### src/rtl/mul_sgn_pkg.sv
// Shared definitions for the signed multiplier and its accumulate stage:
// speed encodings, accumulator width derivation and the clamping adder.
package mul_sgn_pkg;

  typedef enum logic [1:0] {
    SPEED_AREA     = 2'd0,
    SPEED_BALANCED = 2'd1,
    SPEED_FAST     = 2'd2
  } speed_e;

  localparam int SAT_ADD_W = 64;

  function automatic int width_a(input int wx, input int wy, input int guard);
    return wx + wy + guard;
  endfunction

  // Returns {sat, sum}: a+b clamped to the signed range of 'width' bits,
  // sign-extended to 64 bits.
  function automatic logic [SAT_ADD_W:0] sat_add(input logic signed [SAT_ADD_W-1:0] a,
                                                 input logic signed [SAT_ADD_W-1:0] b,
                                                 input int width);
    logic signed [SAT_ADD_W:0] s;
    logic signed [SAT_ADD_W:0] hi;
    logic signed [SAT_ADD_W:0] lo;
    s  = $signed({a[SAT_ADD_W-1], a}) + $signed({b[SAT_ADD_W-1], b});
    hi = (65'sd1 <<< (width - 1)) - 65'sd1;
    lo = -(65'sd1 <<< (width - 1));
    if (s > hi) begin
      return {1'b1, hi[SAT_ADD_W-1:0]};
    end else if (s < lo) begin
      return {1'b1, lo[SAT_ADD_W-1:0]};
    end else begin
      return {1'b0, s[SAT_ADD_W-1:0]};
    end
  endfunction

endpackage

### src/rtl/mul_sgn_acc_if.sv
// Product stream in, frame result out; shared between the multiplier side
// and the accumulate stage.
interface mul_sgn_acc_if #(
  parameter int widthX    = 8,
  parameter int widthY    = 8,
  parameter int guardBits = 8,
  parameter int maxTerms  = 256
);
  import mul_sgn_pkg::*;

  localparam int widthA = width_a(widthX, widthY, guardBits);
  localparam int widthC = $clog2(maxTerms + 1);

  logic                            in_valid;
  logic                            in_ready;
  logic signed [widthX+widthY-1:0] P;
  logic                            in_last;
  logic                            out_valid;
  logic                            out_ready;
  logic signed [widthA-1:0]        acc;
  logic [widthC-1:0]               cnt;
  logic                            ovf;

  modport master (
    output in_valid, P, in_last, out_ready,
    input  in_ready, out_valid, acc, cnt, ovf
  );

  modport slave (
    input  in_valid, P, in_last, out_ready,
    output in_ready, out_valid, acc, cnt, ovf
  );

  modport MulSgn_out (
    output P, in_valid, in_last,
    input  in_ready
  );

endinterface

### src/rtl/mul_sgn_acc_sat_adder.sv
// Combinational signed add of two W-bit values with clamp to the W-bit range
// and a saturate flag.
module sat_adder
  import mul_sgn_pkg::*;
#(
  parameter int W = 24
) (
  input  logic signed [W-1:0] a,
  input  logic signed [W-1:0] b,
  output logic signed [W-1:0] y,
  output logic                sat
);

  logic signed [SAT_ADD_W-1:0] a_ext_s;
  logic signed [SAT_ADD_W-1:0] b_ext_s;
  logic [SAT_ADD_W:0]          r_s;
  logic                        upper_bad_s;

  // Widen, add with clamp, and flag any result whose upper bits are not a clean sign extension.
  always_comb begin
    a_ext_s     = SAT_ADD_W'(a);
    b_ext_s     = SAT_ADD_W'(b);
    r_s         = sat_add(a_ext_s, b_ext_s, W);
    upper_bad_s = (r_s[SAT_ADD_W-1:W] != {(SAT_ADD_W-W){r_s[W-1]}});
    y           = r_s[W-1:0];
    sat         = r_s[SAT_ADD_W] | upper_bad_s;
  end

endmodule

### src/rtl/mul_sgn_acc.sv
// Saturating signed accumulate stage: sums a framed product stream and
// presents one registered result (sum, term count, overflow) per frame.
module mul_sgn_acc
  import mul_sgn_pkg::*;
#(
  parameter int widthX    = 8,
  parameter int widthY    = 8,
  parameter int guardBits = 8,
  parameter int maxTerms  = 256
) (
  input  logic          clk,
  input  logic          rst_n,
  input  logic          clr,
  mul_sgn_acc_if.slave  bus
);

  localparam int widthA = width_a(widthX, widthY, guardBits);
  localparam int widthC = $clog2(maxTerms + 1);
  localparam logic [widthC-1:0] CNT_MAX = widthC'(maxTerms);
  localparam logic [widthC-1:0] CNT_ONE = widthC'(1);

  logic signed [widthA-1:0] sum_q, sum_d;
  logic signed [widthA-1:0] acc_q, acc_d;
  logic [widthC-1:0]        tcnt_q, tcnt_d;
  logic [widthC-1:0]        cnt_q, cnt_d;
  logic                     sat_q, sat_d;
  logic                     ovf_q, ovf_d;
  logic                     out_valid_q, out_valid_d;

  logic signed [widthA-1:0] p_ext_s;
  logic signed [widthA-1:0] nsum_s;
  logic                     nsat_s;
  logic [widthC-1:0]        ntcnt_s;
  logic                     in_ready_s;
  logic                     in_acc_s;
  logic                     out_acc_s;

  assign in_ready_s = !out_valid_q || bus.out_ready;
  assign in_acc_s   = bus.in_valid && in_ready_s;
  assign out_acc_s  = out_valid_q && bus.out_ready;
  assign p_ext_s    = widthA'($signed(bus.P));
  assign ntcnt_s    = (tcnt_q >= CNT_MAX) ? CNT_MAX : (tcnt_q + CNT_ONE);

  sat_adder #(
    .W (widthA)
  ) u_sat_adder (
    .a   (sum_q),
    .b   (p_ext_s),
    .y   (nsum_s),
    .sat (nsat_s)
  );

  // Next-state: clr wins over an accepted product; in_last publishes and restarts the frame.
  always_comb begin
    sum_d  = sum_q;
    tcnt_d = tcnt_q;
    sat_d  = sat_q;
    acc_d  = acc_q;
    cnt_d  = cnt_q;
    ovf_d  = ovf_q;
    if (out_acc_s) begin
      out_valid_d = 1'b0;
    end else begin
      out_valid_d = out_valid_q;
    end
    if (clr) begin
      sum_d  = {widthA{1'b0}};
      tcnt_d = {widthC{1'b0}};
      sat_d  = 1'b0;
    end else if (in_acc_s && bus.in_last) begin
      acc_d       = nsum_s;
      cnt_d       = ntcnt_s;
      ovf_d       = sat_q | nsat_s;
      out_valid_d = 1'b1;
      sum_d       = {widthA{1'b0}};
      tcnt_d      = {widthC{1'b0}};
      sat_d       = 1'b0;
    end else if (in_acc_s) begin
      sum_d  = nsum_s;
      tcnt_d = ntcnt_s;
      sat_d  = sat_q | nsat_s;
    end else begin
      sum_d  = sum_q;
      tcnt_d = tcnt_q;
      sat_d  = sat_q;
    end
  end

  // State registers with synchronous active-low reset.
  always_ff @(posedge clk) begin
    if (!rst_n) begin
      sum_q       <= {widthA{1'b0}};
      tcnt_q      <= {widthC{1'b0}};
      sat_q       <= 1'b0;
      acc_q       <= {widthA{1'b0}};
      cnt_q       <= {widthC{1'b0}};
      ovf_q       <= 1'b0;
      out_valid_q <= 1'b0;
    end else begin
      sum_q       <= sum_d;
      tcnt_q      <= tcnt_d;
      sat_q       <= sat_d;
      acc_q       <= acc_d;
      cnt_q       <= cnt_d;
      ovf_q       <= ovf_d;
      out_valid_q <= out_valid_d;
    end
  end

  assign bus.in_ready  = in_ready_s;
  assign bus.out_valid = out_valid_q;
  assign bus.acc       = acc_q;
  assign bus.cnt       = cnt_q;
  assign bus.ovf       = ovf_q;

endmodule

### src/flat_wrapper.sv
// flat-port wrapper written by rule: the top's interface ports become plain ports
module mul_sgn_acc_flat import mul_sgn_pkg::*;
#(
  parameter int widthX    = 8,
  parameter int widthY    = 8,
  parameter int guardBits = 8,
  parameter int maxTerms  = 256
)
  (clk, rst_n, clr, bus_in_valid, bus_P, bus_in_last, bus_out_ready, bus_in_ready, bus_out_valid, bus_acc, bus_cnt, bus_ovf);
  mul_sgn_acc_if #(.widthX(widthX), .widthY(widthY), .guardBits(guardBits), .maxTerms(maxTerms)) bus_i ();
  input  logic clk;
  input  logic rst_n;
  input  logic clr;
  input wire logic [$bits(bus_i.in_valid)-1:0] bus_in_valid;
  input wire logic [$bits(bus_i.P)-1:0] bus_P;
  input wire logic [$bits(bus_i.in_last)-1:0] bus_in_last;
  input wire logic [$bits(bus_i.out_ready)-1:0] bus_out_ready;
  output wire logic [$bits(bus_i.in_ready)-1:0] bus_in_ready;
  output wire logic [$bits(bus_i.out_valid)-1:0] bus_out_valid;
  output wire logic [$bits(bus_i.acc)-1:0] bus_acc;
  output wire logic [$bits(bus_i.cnt)-1:0] bus_cnt;
  output wire logic [$bits(bus_i.ovf)-1:0] bus_ovf;
  assign bus_i.in_valid = bus_in_valid;
  assign bus_i.P = bus_P;
  assign bus_i.in_last = bus_in_last;
  assign bus_i.out_ready = bus_out_ready;
  assign bus_in_ready = bus_i.in_ready;
  assign bus_out_valid = bus_i.out_valid;
  assign bus_acc = bus_i.acc;
  assign bus_cnt = bus_i.cnt;
  assign bus_ovf = bus_i.ovf;
  mul_sgn_acc #(.widthX(widthX), .widthY(widthY), .guardBits(guardBits), .maxTerms(maxTerms)) u_core (.clk(clk), .rst_n(rst_n), .clr(clr), .bus(bus_i));
endmodule
### config.mk
export PLATFORM = ihp-sg13g2
export DESIGN_NAME = mul_sgn_acc_flat
export DESIGN_NICKNAME = d
export VERILOG_FILES = /design/src/rtl/mul_sgn_pkg.sv /design/src/rtl/mul_sgn_acc_if.sv /design/src/rtl/mul_sgn_acc_sat_adder.sv /design/src/rtl/mul_sgn_acc.sv /design/src/flat_wrapper.sv
export SDC_FILE = /design/constraint.sdc
export NUM_CORES = 1
export LEC_CHECK = 0
export BUFFER_PORTS_ARGS = -buffer_cell sg13g2_buf_2
export CAP_MARGIN = 0
export CELL_PAD_IN_SITES_DETAIL_PLACEMENT = 1
export CELL_PAD_IN_SITES_GLOBAL_PLACEMENT = 1
export CORE_ASPECT_RATIO = 1.2
export CORE_MARGIN = 24
export CORE_UTILIZATION = 47
export CTS_BUF_LIST = sg13g2_buf_16
export DETAILED_ROUTE_END_ITERATION = 10
export HOLD_SLACK_MARGIN = 0.1
export PLACE_DENSITY_LB_ADDON = 0.1
export SYNTH_ARGS = -nofsm -noshare
export SYNTH_HDL_FRONTEND = slang
export SYNTH_SLANG_ARGS = --single-unit
### constraint.sdc
create_clock -name clk -period 2.4 [get_ports clk]
set_clock_uncertainty 0.2 [all_clocks]
set_input_delay 0.12 -clock clk [delete_from_list [all_inputs] [get_ports clk]]
set_output_delay 0.12 -clock clk [all_outputs]
set_load 0.02 [all_outputs]
==> impl_metrics.tcl, run 1 <==
set metrics [dict create \
    crit_arrival_ns 2.14 \
    nets 743 \
    worst_setup_path_start_kind "input port" \
    core_um2 17000 \
    grt_pass1_wl_um 30800 \
    yosys_warnings 1 \
    fin_setup_tns_ns 0 \
    die_area_um2 32900 \
    sw_frac_of_total_pct 19.1 \
    final_hold_viol_count 0 \
    gp_congestion 0.518 \
    cap_violations 0 \
    combPwrFrac_pct 9.3 \
    post_drt_wl_per_cell_um 26.5 \
    vias 4320 \
    crit_family "simple AND/OR/NAND/NOR gates" \
    multi_input_area_um2 4270 \
    synthCells 567 \
    rows 37 \
    fin_crit_sh_pct 93.2 \
    cp-startpoint "bus_P[7]" \
    hold_slack_ns 0.109 \
    seqCellArea_um2 3380 \
    crit_top_cell "and4_1" \
    path_clk_slew_ns 0.02 \
    hpwl_um 14900 \
    irDropWorstVdd_v 0.00660 \
    ys_ff_latch 69 \
    p_seq_share_pct 47.7 \
    drv_fanout 1 \
    fmax_mhz 447 \
    dr.pass1.iters 4 \
    diodes 0 \
    grt_use_total_pct 8.23 \
    clockBufferDepth 2 \
    ff2ff_path_depth 11 \
    vias_per_cell 5.92 \
    avgSynthCellArea_um2 14.7 \
    drive_above_1_share_pct 14.8 \
    metal4_usage_pct 0.125 \
    rrSetupSlack_ns 0.21 \
    ant_nets 0 \
    tightestPinTransition_ns 0.482 \
    holdPathStages 2 \
    die_y_um 194 \
    p_clk_share_pct 43.0 \
    yosysUniqueCellTypes 36 \
    hold_class "reg -> reg" \
    relSlewSlack_pct 80.8 \
    clk_latency_ns 0.22 \
    grt_use_metal3_pct 11.7 \
    crit_fanout 7 \
    r2r-end "u_core.bus.acc[21]" \
    die_x_um 170 \
    slew_violations 0 \
    port_buffers 57 \
    nWellTaps 0 \
    outcome "complete, but fails checks" \
    synth_top_area_cell "dfrbpq_1" \
    grt.busiest_layer "Metal2" \
    grt-ovfl-total 0 \
    area_growth_pct 22.1 \
    crit_type "in -> reg" \
    drt_iter0_drc 280 \
    synth_flop_cell "dfrbpq_1" \
    drc 0 \
    rsz0062_at_grt "false" \
    preCtsSetupSlack_ns 0.0811 \
    path_cells "dlygate4sd3_1, buf_2, nor2_1, a221oi_1, buf_1, and3_1, a22oi_1, and4_1, nor4_2, and2_1, o21ai_1, and4_1, a21o_1" \
    r2r_start "u_core.sum_q[9]" \
    p_int_mw 2.76 \
    setup_viol 0 \
    fillers 1195 \
    root_buffer "buf_16" \
    required_ns 2.31 \
    slowest_stage "dlygate4sd3_1" \
    violations "fanout limit" \
    switching_power_uw 652 \
    power.leakage_nw 406 \
    final_core_util_pct 60.0 \
    cts_tree "built" \
    num_io_pins 58 \
    totalWireLength_um 19400 \
    hold_path_end "u_core.bus.cnt[1]" \
    first_global_vias 4624 \
    hold_start "u_core.bus.cnt[1]" \
    synth_area_um2 8350 \
    grt_max_degree 17 \
    path_buf_inv 3 \
    synth_top_area_share_pct 40.5 \
    yosysSeqAreaShare_pct 40.5 \
    initial_core_util_pct 49.2 \
    max_stage_delay_ns 0.34 \
    cts_buffers 17 \
    power_density_nw_per_um2 335 \
    crit_path_end_kind "flip-flop" \
    yosys-top-cells-area "dfrbpq_1, o21ai_1, a21oi_1, nor2_1, xnor2_1" \
    antenna_found_initial 0 \
    metal2_usage_pct 22.3 \
    clock_sinks 69 \
    htree_levels 4 \
    finalWorstSetupSlack_ns 0.163 \
    period_needed_ns 2.24 \
]
[stage by stage]
step                      area, um2  power [mW]  std cells
after detailed placement       9100        1.94        684
after CTS                     10200        3.43        726
after global placement         9100        1.93        684
after global routing          10200        3.52        730
final                         10200        3.41        730
after floorplan                8840        1.86        635
[per-layer routing]
layer / vias up / wire [um]
Metal5: - / 0
Metal4: 0 / 624
Metal3: 98 / 7870
Metal2: 1955 / 10900
Metal1: 2267 / -
[what timing repair did]
| action | 4_1_cts | 5_1_grt |
|---|---|---|
| endpoints found under the hold margin | 21 | 0 |
| setup endpoints to repair | 0 | 34 |
| setup buffers | 0 | 4 |
| resized for setup | 0 | 4 |
| hold buffers | 14 | 0 |
[cells in the final DEF (no fill, tap or decap), types with 4 or more instances in the layout]
cell / count
o21ai_1: 72
a21oi_1: 69
dfrbpq_1: 69
tiehi: 69
buf_2: 63
nor2_1: 54
nand2_1: 49
buf_1: 36
inv_1: 28
xnor2_1: 25
a22oi_1: 21
buf_16: 17
and2_1: 15
dlygate4sd3_1: 14
a21oi_2: 13
xor2_1: 11
nor3_1: 11
nand2b_1: 10
nand3_1: 10
or2_1: 9
nor2b_1: 9
a221oi_1: 8
and3_1: 8
a21o_1: 8
nand4_1: 5
nor2_2: 4
[final cells by class]
cell class | count | share of cell area, %
Sequential cell | 69 | 33.2
Timing Repair Buffer | 116 | 11.0
Clock inverter | 11 | 0.587
Clock buffer | 17 | 7.56
Inverter | 17 | 0.908
Tie cell | 69 | 4.91
Multi-Input combinational cell | 431 | 41.8
[state kept, by name, indices dropped and copies added (netlist names)]
register,count
u_core.bus.ovf,1
u_core.sum_q,24
u_core.bus.acc,24
u_core.bus.out_valid,1
u_core.sat_q,1
u_core.tcnt_q,9
u_core.bus.cnt,9
[cells in the mapped netlist, types with 13 or more instances]
library cell / n
dfrbpq_1: 69
nor2_1: 54
and2_1: 15
a21oi_1: 69
a22oi_1: 21
xnor2_1: 25
buf_1: 22
nand2_1: 49
inv_1: 17
a21oi_2: 13
o21ai_1: 72
[cells by family (layout without fill, tap and decap cells)]
logic type	after synthesis	after routing	synth area share (%)
AOI/OAI and AO/OA	194	194	23.4
xor gates and xnor gates	36	36	6.26
buffers and inverters	66	161	8.39
DFF	69	69	40.5
other	1	69	0.0869
and+or+nand+nor	197	197	20.5
muxes	4	4	0.891
[tightest hold or removal path, cell delays in order, from the launching register on]
cell and delay [ns]:
dfrbpq_1 0.17, a21oi_1 0.07, nor2_1 0.03
[power by group through the flow]
| stage | clock [mW] | combinational (mW) | sequential [mW] |
|---|---|---|---|
| final | 1.47 | 0.317 | 1.63 |
| after global routing | 1.54 | 0.354 | 1.63 |
| after CTS | 1.49 | 0.314 | 1.63 |
| after detailed placement | 0 | 0.298 | 1.64 |
| after global placement | 0 | 0.291 | 1.64 |
| after floorplan | 0 | 0.212 | 1.64 |
[worst max path at each step]
stage | end | cells past startpoint
floorplan | u_core.sum_q[22] | 12
global placement | u_core.sum_q[13] | 11
detailed placement | u_core.bus.acc[3] | 10
CTS | u_core.bus.acc[3] | 12
global route | u_core.bus.acc[11] | 13
finish | u_core.bus.acc[21] | 13
Note: power is estimated with default switching activity, not from simulation.
==> inputs of run 2 (changes only) <==
--- a/config.mk
+++ b/config.mk
@@ -11,11 +11,12 @@
 export CELL_PAD_IN_SITES_GLOBAL_PLACEMENT = 1
 export CORE_ASPECT_RATIO = 1.2
 export CORE_MARGIN = 24
-export CORE_UTILIZATION = 47
+export CORE_UTILIZATION = 40
 export CTS_BUF_LIST = sg13g2_buf_16
 export DETAILED_ROUTE_END_ITERATION = 10
 export HOLD_SLACK_MARGIN = 0.1
 export PLACE_DENSITY_LB_ADDON = 0.1
+export SETUP_SLACK_MARGIN = 0.3
 export SYNTH_ARGS = -nofsm -noshare
 export SYNTH_HDL_FRONTEND = slang
 export SYNTH_SLANG_ARGS = --single-unit
==> run 2 against run 1 <==
The flow still finishes with violations (fanout limit). Core utilization decreased by 7.6 points. Fmax increased by 8.4%. Critical path depth decreased by 2. Register-to-register slack improved by 0.13 ns. Non-clock buffer count increased by 48. Clock power about the same. Global-route usage decreased by 1.0 points. Design area increased by 4.8%. Setup slack improved by 0.17 ns. Clock-buffer cell count unchanged. Combinational power increased by 7.3%. First-iteration DRC count decreased by 2.5%. Largest cell class unchanged. Largest power group unchanged.
==> impl_metrics.tcl, run 2 (synthesis gave the netlist of run 1 again) <==
set metrics [dict create \
    hold_slack_ns 0.101 \
    crit_arrival_ns 1.96 \
    crit_fanout 5 \
    root_buffer "buf_16" \
    vias_per_cell 5.71 \
    worst_setup_path_start_kind "flip-flop" \
    core_um2 20400 \
    final_cells 778 \
    area_growth_pct 27.9 \
    hold_class "in -> reg" \
    dp_cells 688 \
    irDropWorstVdd_v 0.0104 \
    wl_metal3_um 8360 \
    drv_fanout 1 \
    period_needed_ns 2.06 \
    crit_type "reg -> reg" \
    post_drt_wl_per_cell_um 25.8 \
    drt_iter0_drc 273 \
    totalWireLength_um 20100 \
    grt-ovfl-total 0 \
    final_common_cell "buf_1" \
    final_hold_viol_count 0 \
    die_area_um2 37100 \
    setup_viol 0 \
    first_global_vias 4536 \
    slowest_stage "dfrbpq_1" \
    finalWorstSetupSlack_ns 0.336 \
    port_buffers 57 \
    cts_tree "built" \
    multi_input_area_um2 4340 \
    die_y_um 206 \
    preCtsSetupSlack_ns 0.109 \
    layout_common_cells "buf_1, o21ai_1, tiehi, buf_2, a21oi_1" \
    dpl_cell_area_um2 9120 \
    htree_levels 4 \
    final_area_um2 10700 \
    grt_pass1_wl_um 30200 \
    cap_violations 0 \
    tightestPinTransition_ns 0.571 \
    nWellTaps 0 \
    final_core_util_pct 52.4 \
    metal4WireLength_um 473 \
    vias 4440 \
    ant_nets 0 \
    nets 791 \
    fin_setup_tns_ns 0 \
    diodes 0 \
    seqCellArea_um2 3390 \
    violations "fanout limit" \
    crit_path_end_kind "flip-flop" \
    outcome "complete, but fails checks" \
    slew_violations 0 \
    relSlewSlack_pct 77.2 \
    rows 41 \
    initial_core_util_pct 41.0 \
    rsz0062_at_grt "true" \
    fin_crit_sh_pct 86.0 \
    gp_congestion 0.521 \
    num_io_pins 58 \
    clockBufferDepth 2 \
    path_cells "a22oi_1, nor3_2, o21ai_1, nand3_1, a21o_2, a21o_2, a21o_2, buf_1, a221oi_1, nand2b_1, a21oi_2" \
    total_power_mw 3.43 \
    fillers 1437 \
    required_ns 2.29 \
    drc 0 \
    dr.pass1.iters 4 \
    clock_sinks 69 \
    drive_above_1_share_pct 18.3 \
    top_layer "Metal5" \
    clk_latency_ns 0.22 \
    metal2Wirelength_um 11200 \
    power_density_nw_per_um2 321 \
    cts_buffers 17 \
    crit_top_cell "a21o_2" \
    die_x_um 180 \
    hpwl_um 14900 \
    antenna_found_initial 0 \
    max_stage_delay_ns 0.21 \
    grt_use_total_pct 7.22 \
    power.leakage_nw 594 \
    path_clk_slew_ns 0.02 \
    grt_max_degree 17 \
    fmax_mhz 485 \
]
run 2: changes by cell type in the layout (fill, tap and decap cells not counted), moves of 5 or more:
cell	change
dfrbpq_2	+8
buf_2	+5
buf_1	+38
a21oi_2	+5
a21oi_1	-5
dfrbpq_1	-8
run 2: power breakdown:
group | switching (mW) | internal (mW) | total [mW]
logic | 0.205 | 0.135 | 0.340
clock network | 0.429 | 1.03 | 1.46
registers | 0.0201 | 1.61 | 1.63
total | 0.654 | 2.78 | 3.43
run 2: worst max-delay path, delay by kind of cell, from the launching register on:
| kind | cells | cell delay (ns) |
|---|---|---|
| compound gates | 7 | 1.05 |
| buf+inv | 1 | 0.09 |
| flops | 1 | 0.21 |
| simple gates | 3 | 0.39 |
run 2: path summary, 6_finish.rpt:
check	depth (start not counted)	to	startpoint	slack, ns
worst min-delay path	4	u_core.bus.acc[0]	bus_P[0]	0.10
worst max register to register	11	u_core.sum_q[22]	u_core.sum_q[0]	0.34
worst max-delay path	11	u_core.sum_q[22]	u_core.sum_q[0]	0.34
worst min register to register	2	u_core.bus.acc[23]	u_core.bus.acc[23]	0.11
run 2: metal layers:
metal | vias to the layer above | track usage, %
Metal5 | - | 0
Metal4 | 2 | 0.133
Metal2 | 2011 | 18.5
Metal1 | 2357 | -
Metal3 | 70 | 11.0
run 2: what timing repair did:
item | CTS | global route
resized for setup | 3 | 33
setup endpoints to repair | 49 | 50
pin swaps | 7 | 36
endpoints found under the hold margin | 30 | 3
hold buffers | 13 | 1
setup buffers | 10 | 38
run 2: cell type report:
type	instances	area share, %
timing repair buffer	164	14.3
clock buffer	17	7.22
tie	69	4.69
sequential	69	31.8
clock inverter	11	0.560
multi-input combinational	431	40.6
inverter	17	0.866
==> inputs of run 3 (changes only) <==
--- a/config.mk
+++ b/config.mk
@@ -11,11 +11,11 @@
 export CELL_PAD_IN_SITES_GLOBAL_PLACEMENT = 1
 export CORE_ASPECT_RATIO = 1.2
 export CORE_MARGIN = 24
-export CORE_UTILIZATION = 40
-export CTS_BUF_LIST = sg13g2_buf_16
+export CORE_UTILIZATION = 47
+export CTS_BUF_LIST = sg13g2_buf_8
 export DETAILED_ROUTE_END_ITERATION = 10
 export HOLD_SLACK_MARGIN = 0.1
-export PLACE_DENSITY_LB_ADDON = 0.1
+export PLACE_DENSITY = 0.86
 export SETUP_SLACK_MARGIN = 0.3
 export SYNTH_ARGS = -nofsm -noshare
 export SYNTH_HDL_FRONTEND = slang
==> run 3 against run 2 <==
The flow still finishes with violations (fanout limit). Core utilization grew 10 points. Clock power shrank 39%. Final cell count grew 2.7%. Register-to-register slack lost 0.30 ns. Die area shrank 11%. Setup slack lost 0.30 ns. Design area shrank 0.42%. Worst hold slack gained 0.0096 ns. First-iteration DRC count grew 150%. Via count grew 20%. Global-route usage grew 1.7 points. Sequential share of layout area grew 0.15 points. Critical path type unchanged.
==> impl_metrics.tcl, run 3 (synthesis gave the netlist of run 1 again) <==
set metrics [dict create \
    layout_common_cells "buf_1, o21ai_1, buf_2, tiehi, dfrbpq_1" \
    drc 0 \
    clockBufferDepth 2 \
    post_drt_wl_per_cell_um 32.4 \
    path_cells "nor2_2, buf_1, buf_1, nor3_2, nand4_1, a21oi_1, a221oi_1, a21o_1, nor4_2, buf_2, a221oi_1, nand2b_1, a21oi_2" \
    ant_nets 0 \
    nWellTaps 0 \
    gp_congestion 0.513 \
    cts_buffers 17 \
    grt.busiest_layer "Metal2" \
    multi_input_area_um2 4440 \
    grt-ovfl-total 0 \
    final_common_cell "buf_1" \
    fmax_mhz 423 \
    crit_path_end_kind "flip-flop" \
    clk_latency_ns 0.24 \
    tightestPinTransition_ns 0.528 \
    grt_pass1_wl_um 33300 \
    fillers 1201 \
    outcome "complete, but fails checks" \
    final_hold_viol_count 0 \
    cap_violations 0 \
    crit_arrival_ns 2.26 \
    die_x_um 170 \
    die_area_um2 32900 \
    crit_type "reg -> reg" \
    initial_core_util_pct 49.2 \
    metal2_usage_pct 24.4 \
    num_io_pins 58 \
    rows 37 \
    core_um2 17000 \
    vias 5335 \
    violations "fanout limit" \
    preCtsSetupSlack_ns 0.168 \
    grt_use_total_pct 8.96 \
    drt_iter0_drc 677 \
    grt_max_degree 17 \
    cts_tree "built" \
    totalWireLength_um 25900 \
    setup_viol 0 \
    vias_per_cell 6.68 \
    hold_class "reg -> reg" \
    crit_fanout 5 \
    relSlewSlack_pct 79.0 \
    port_buffers 57 \
    clock_sinks 69 \
    power_density_nw_per_um2 275 \
    worst_setup_path_start_kind "flip-flop" \
    htree_levels 4 \
    required_ns 2.30 \
    period_needed_ns 2.36 \
    first_global_vias 4803 \
    hpwl_um 15600 \
    rsz0062_at_grt "true" \
    irDropWorstVdd_v 0.00443 \
    root_buffer "buf_8" \
    power.leakage_nw 365 \
    seqCellArea_um2 3400 \
    max_stage_delay_ns 0.29 \
    finalWorstSetupSlack_ns 0.0374 \
    diodes 0 \
    antenna_found_initial 0 \
    metal4_usage_pct 0.610 \
    drive_above_1_share_pct 20.3 \
    path_clk_slew_ns 0.04 \
    total_power_mw 2.92 \
    drv_fanout 1 \
    nets 812 \
    slew_violations 0 \
    dr.pass1.iters 5 \
    area_growth_pct 27.4 \
    slowest_stage "nor4_2" \
    grt_use_metal3_pct 12.4 \
    die_y_um 194 \
    fin_crit_sh_pct 98.4 \
]
==> run 3: cell types whose count changed in the layout (fill, tap and decap cells not counted), sizes merged <==
cell	previous run	this run
buf	167	185
dlygate4sd3	14	17
==> run 3: path summary, 6_finish.rpt <==
| path | start | endpoint | slack (ns) | depth (start not counted) |
|---|---|---|---|---|
| setup / recovery | u_core.sum_q[5] | u_core.sum_q[22] | 0.04 | 13 |
| hold / removal | u_core.bus.cnt[1] | u_core.bus.cnt[1] | 0.11 | 2 |
| setup reg to reg | u_core.sum_q[5] | u_core.sum_q[22] | 0.04 | 13 |
| hold reg to reg | u_core.bus.cnt[1] | u_core.bus.cnt[1] | 0.11 | 2 |
==> run 3: routing by layer <==
| layer | part of all wire, % | wire [um] | up-vias |
|---|---|---|---|
| Metal1 | - | - | 2403 |
| Metal2 | 52 | 13600 | 2524 |
| Metal3 | 36 | 9330 | 397 |
| Metal4 | 11 | 2970 | 11 |
| Metal5 | 0.21 | 54 | - |
==> run 3: through the flow <==
step | hold WS (ns) | setup TNS [ns] | util, % | cell area (um2) | instances
2_1_floorplan | 0.0624 | 0 | - | 8840 | 635
3_3_place_gp | 0.0736 | 0 | 53.5 | 9090 | 686
3_5_place_dp | 0.0800 | 0 | 53.5 | 9090 | 686
4_1_cts | 0.101 | 0 | 59.0 | 10000 | 752
5_1_grt | 0.134 | -0.0558 | 62.6 | 10600 | 799
6_report | 0.110 | 0 | 62.6 | 10600 | 799
==> run 3: critical path: cells and delay by family (launching register included) <==
kind	cells	cell delay (ns)
AOI/OAI and AO/OA	5	0.56
and+or+nand+nor	5	0.84
buffers and inverters	3	0.40
DFF	1	0.22
==> run 3: final cells by class <==
cell class	instances	area share [%]
Tie cell	69	4.71
Clock inverter	11	0.563
Sequential cell	69	31.9
Timing Repair Buffer	185	16.4
Clock buffer	17	3.77
Multi-Input combinational cell	431	41.8
Inverter	17	0.887
==> run 3: timing repair <==
| item | in CTS | in global routing |
|---|---|---|
| resized for setup | 5 | 58 |
| endpoints found under the hold margin | 34 | 0 |
| pin swaps | 12 | 55 |
| setup buffers | 21 | 47 |
| setup endpoints to repair | 42 | 50 |
| cloned | 0 | 0 |
| hold buffers | 17 | 0 |
==> run 3: where the power goes <==
group	internal (mW)	total [mW]	switching [mW]
logic	0.148	0.397	0.249
clock network	0.529	0.896	0.366
registers	1.61	1.63	0.0230
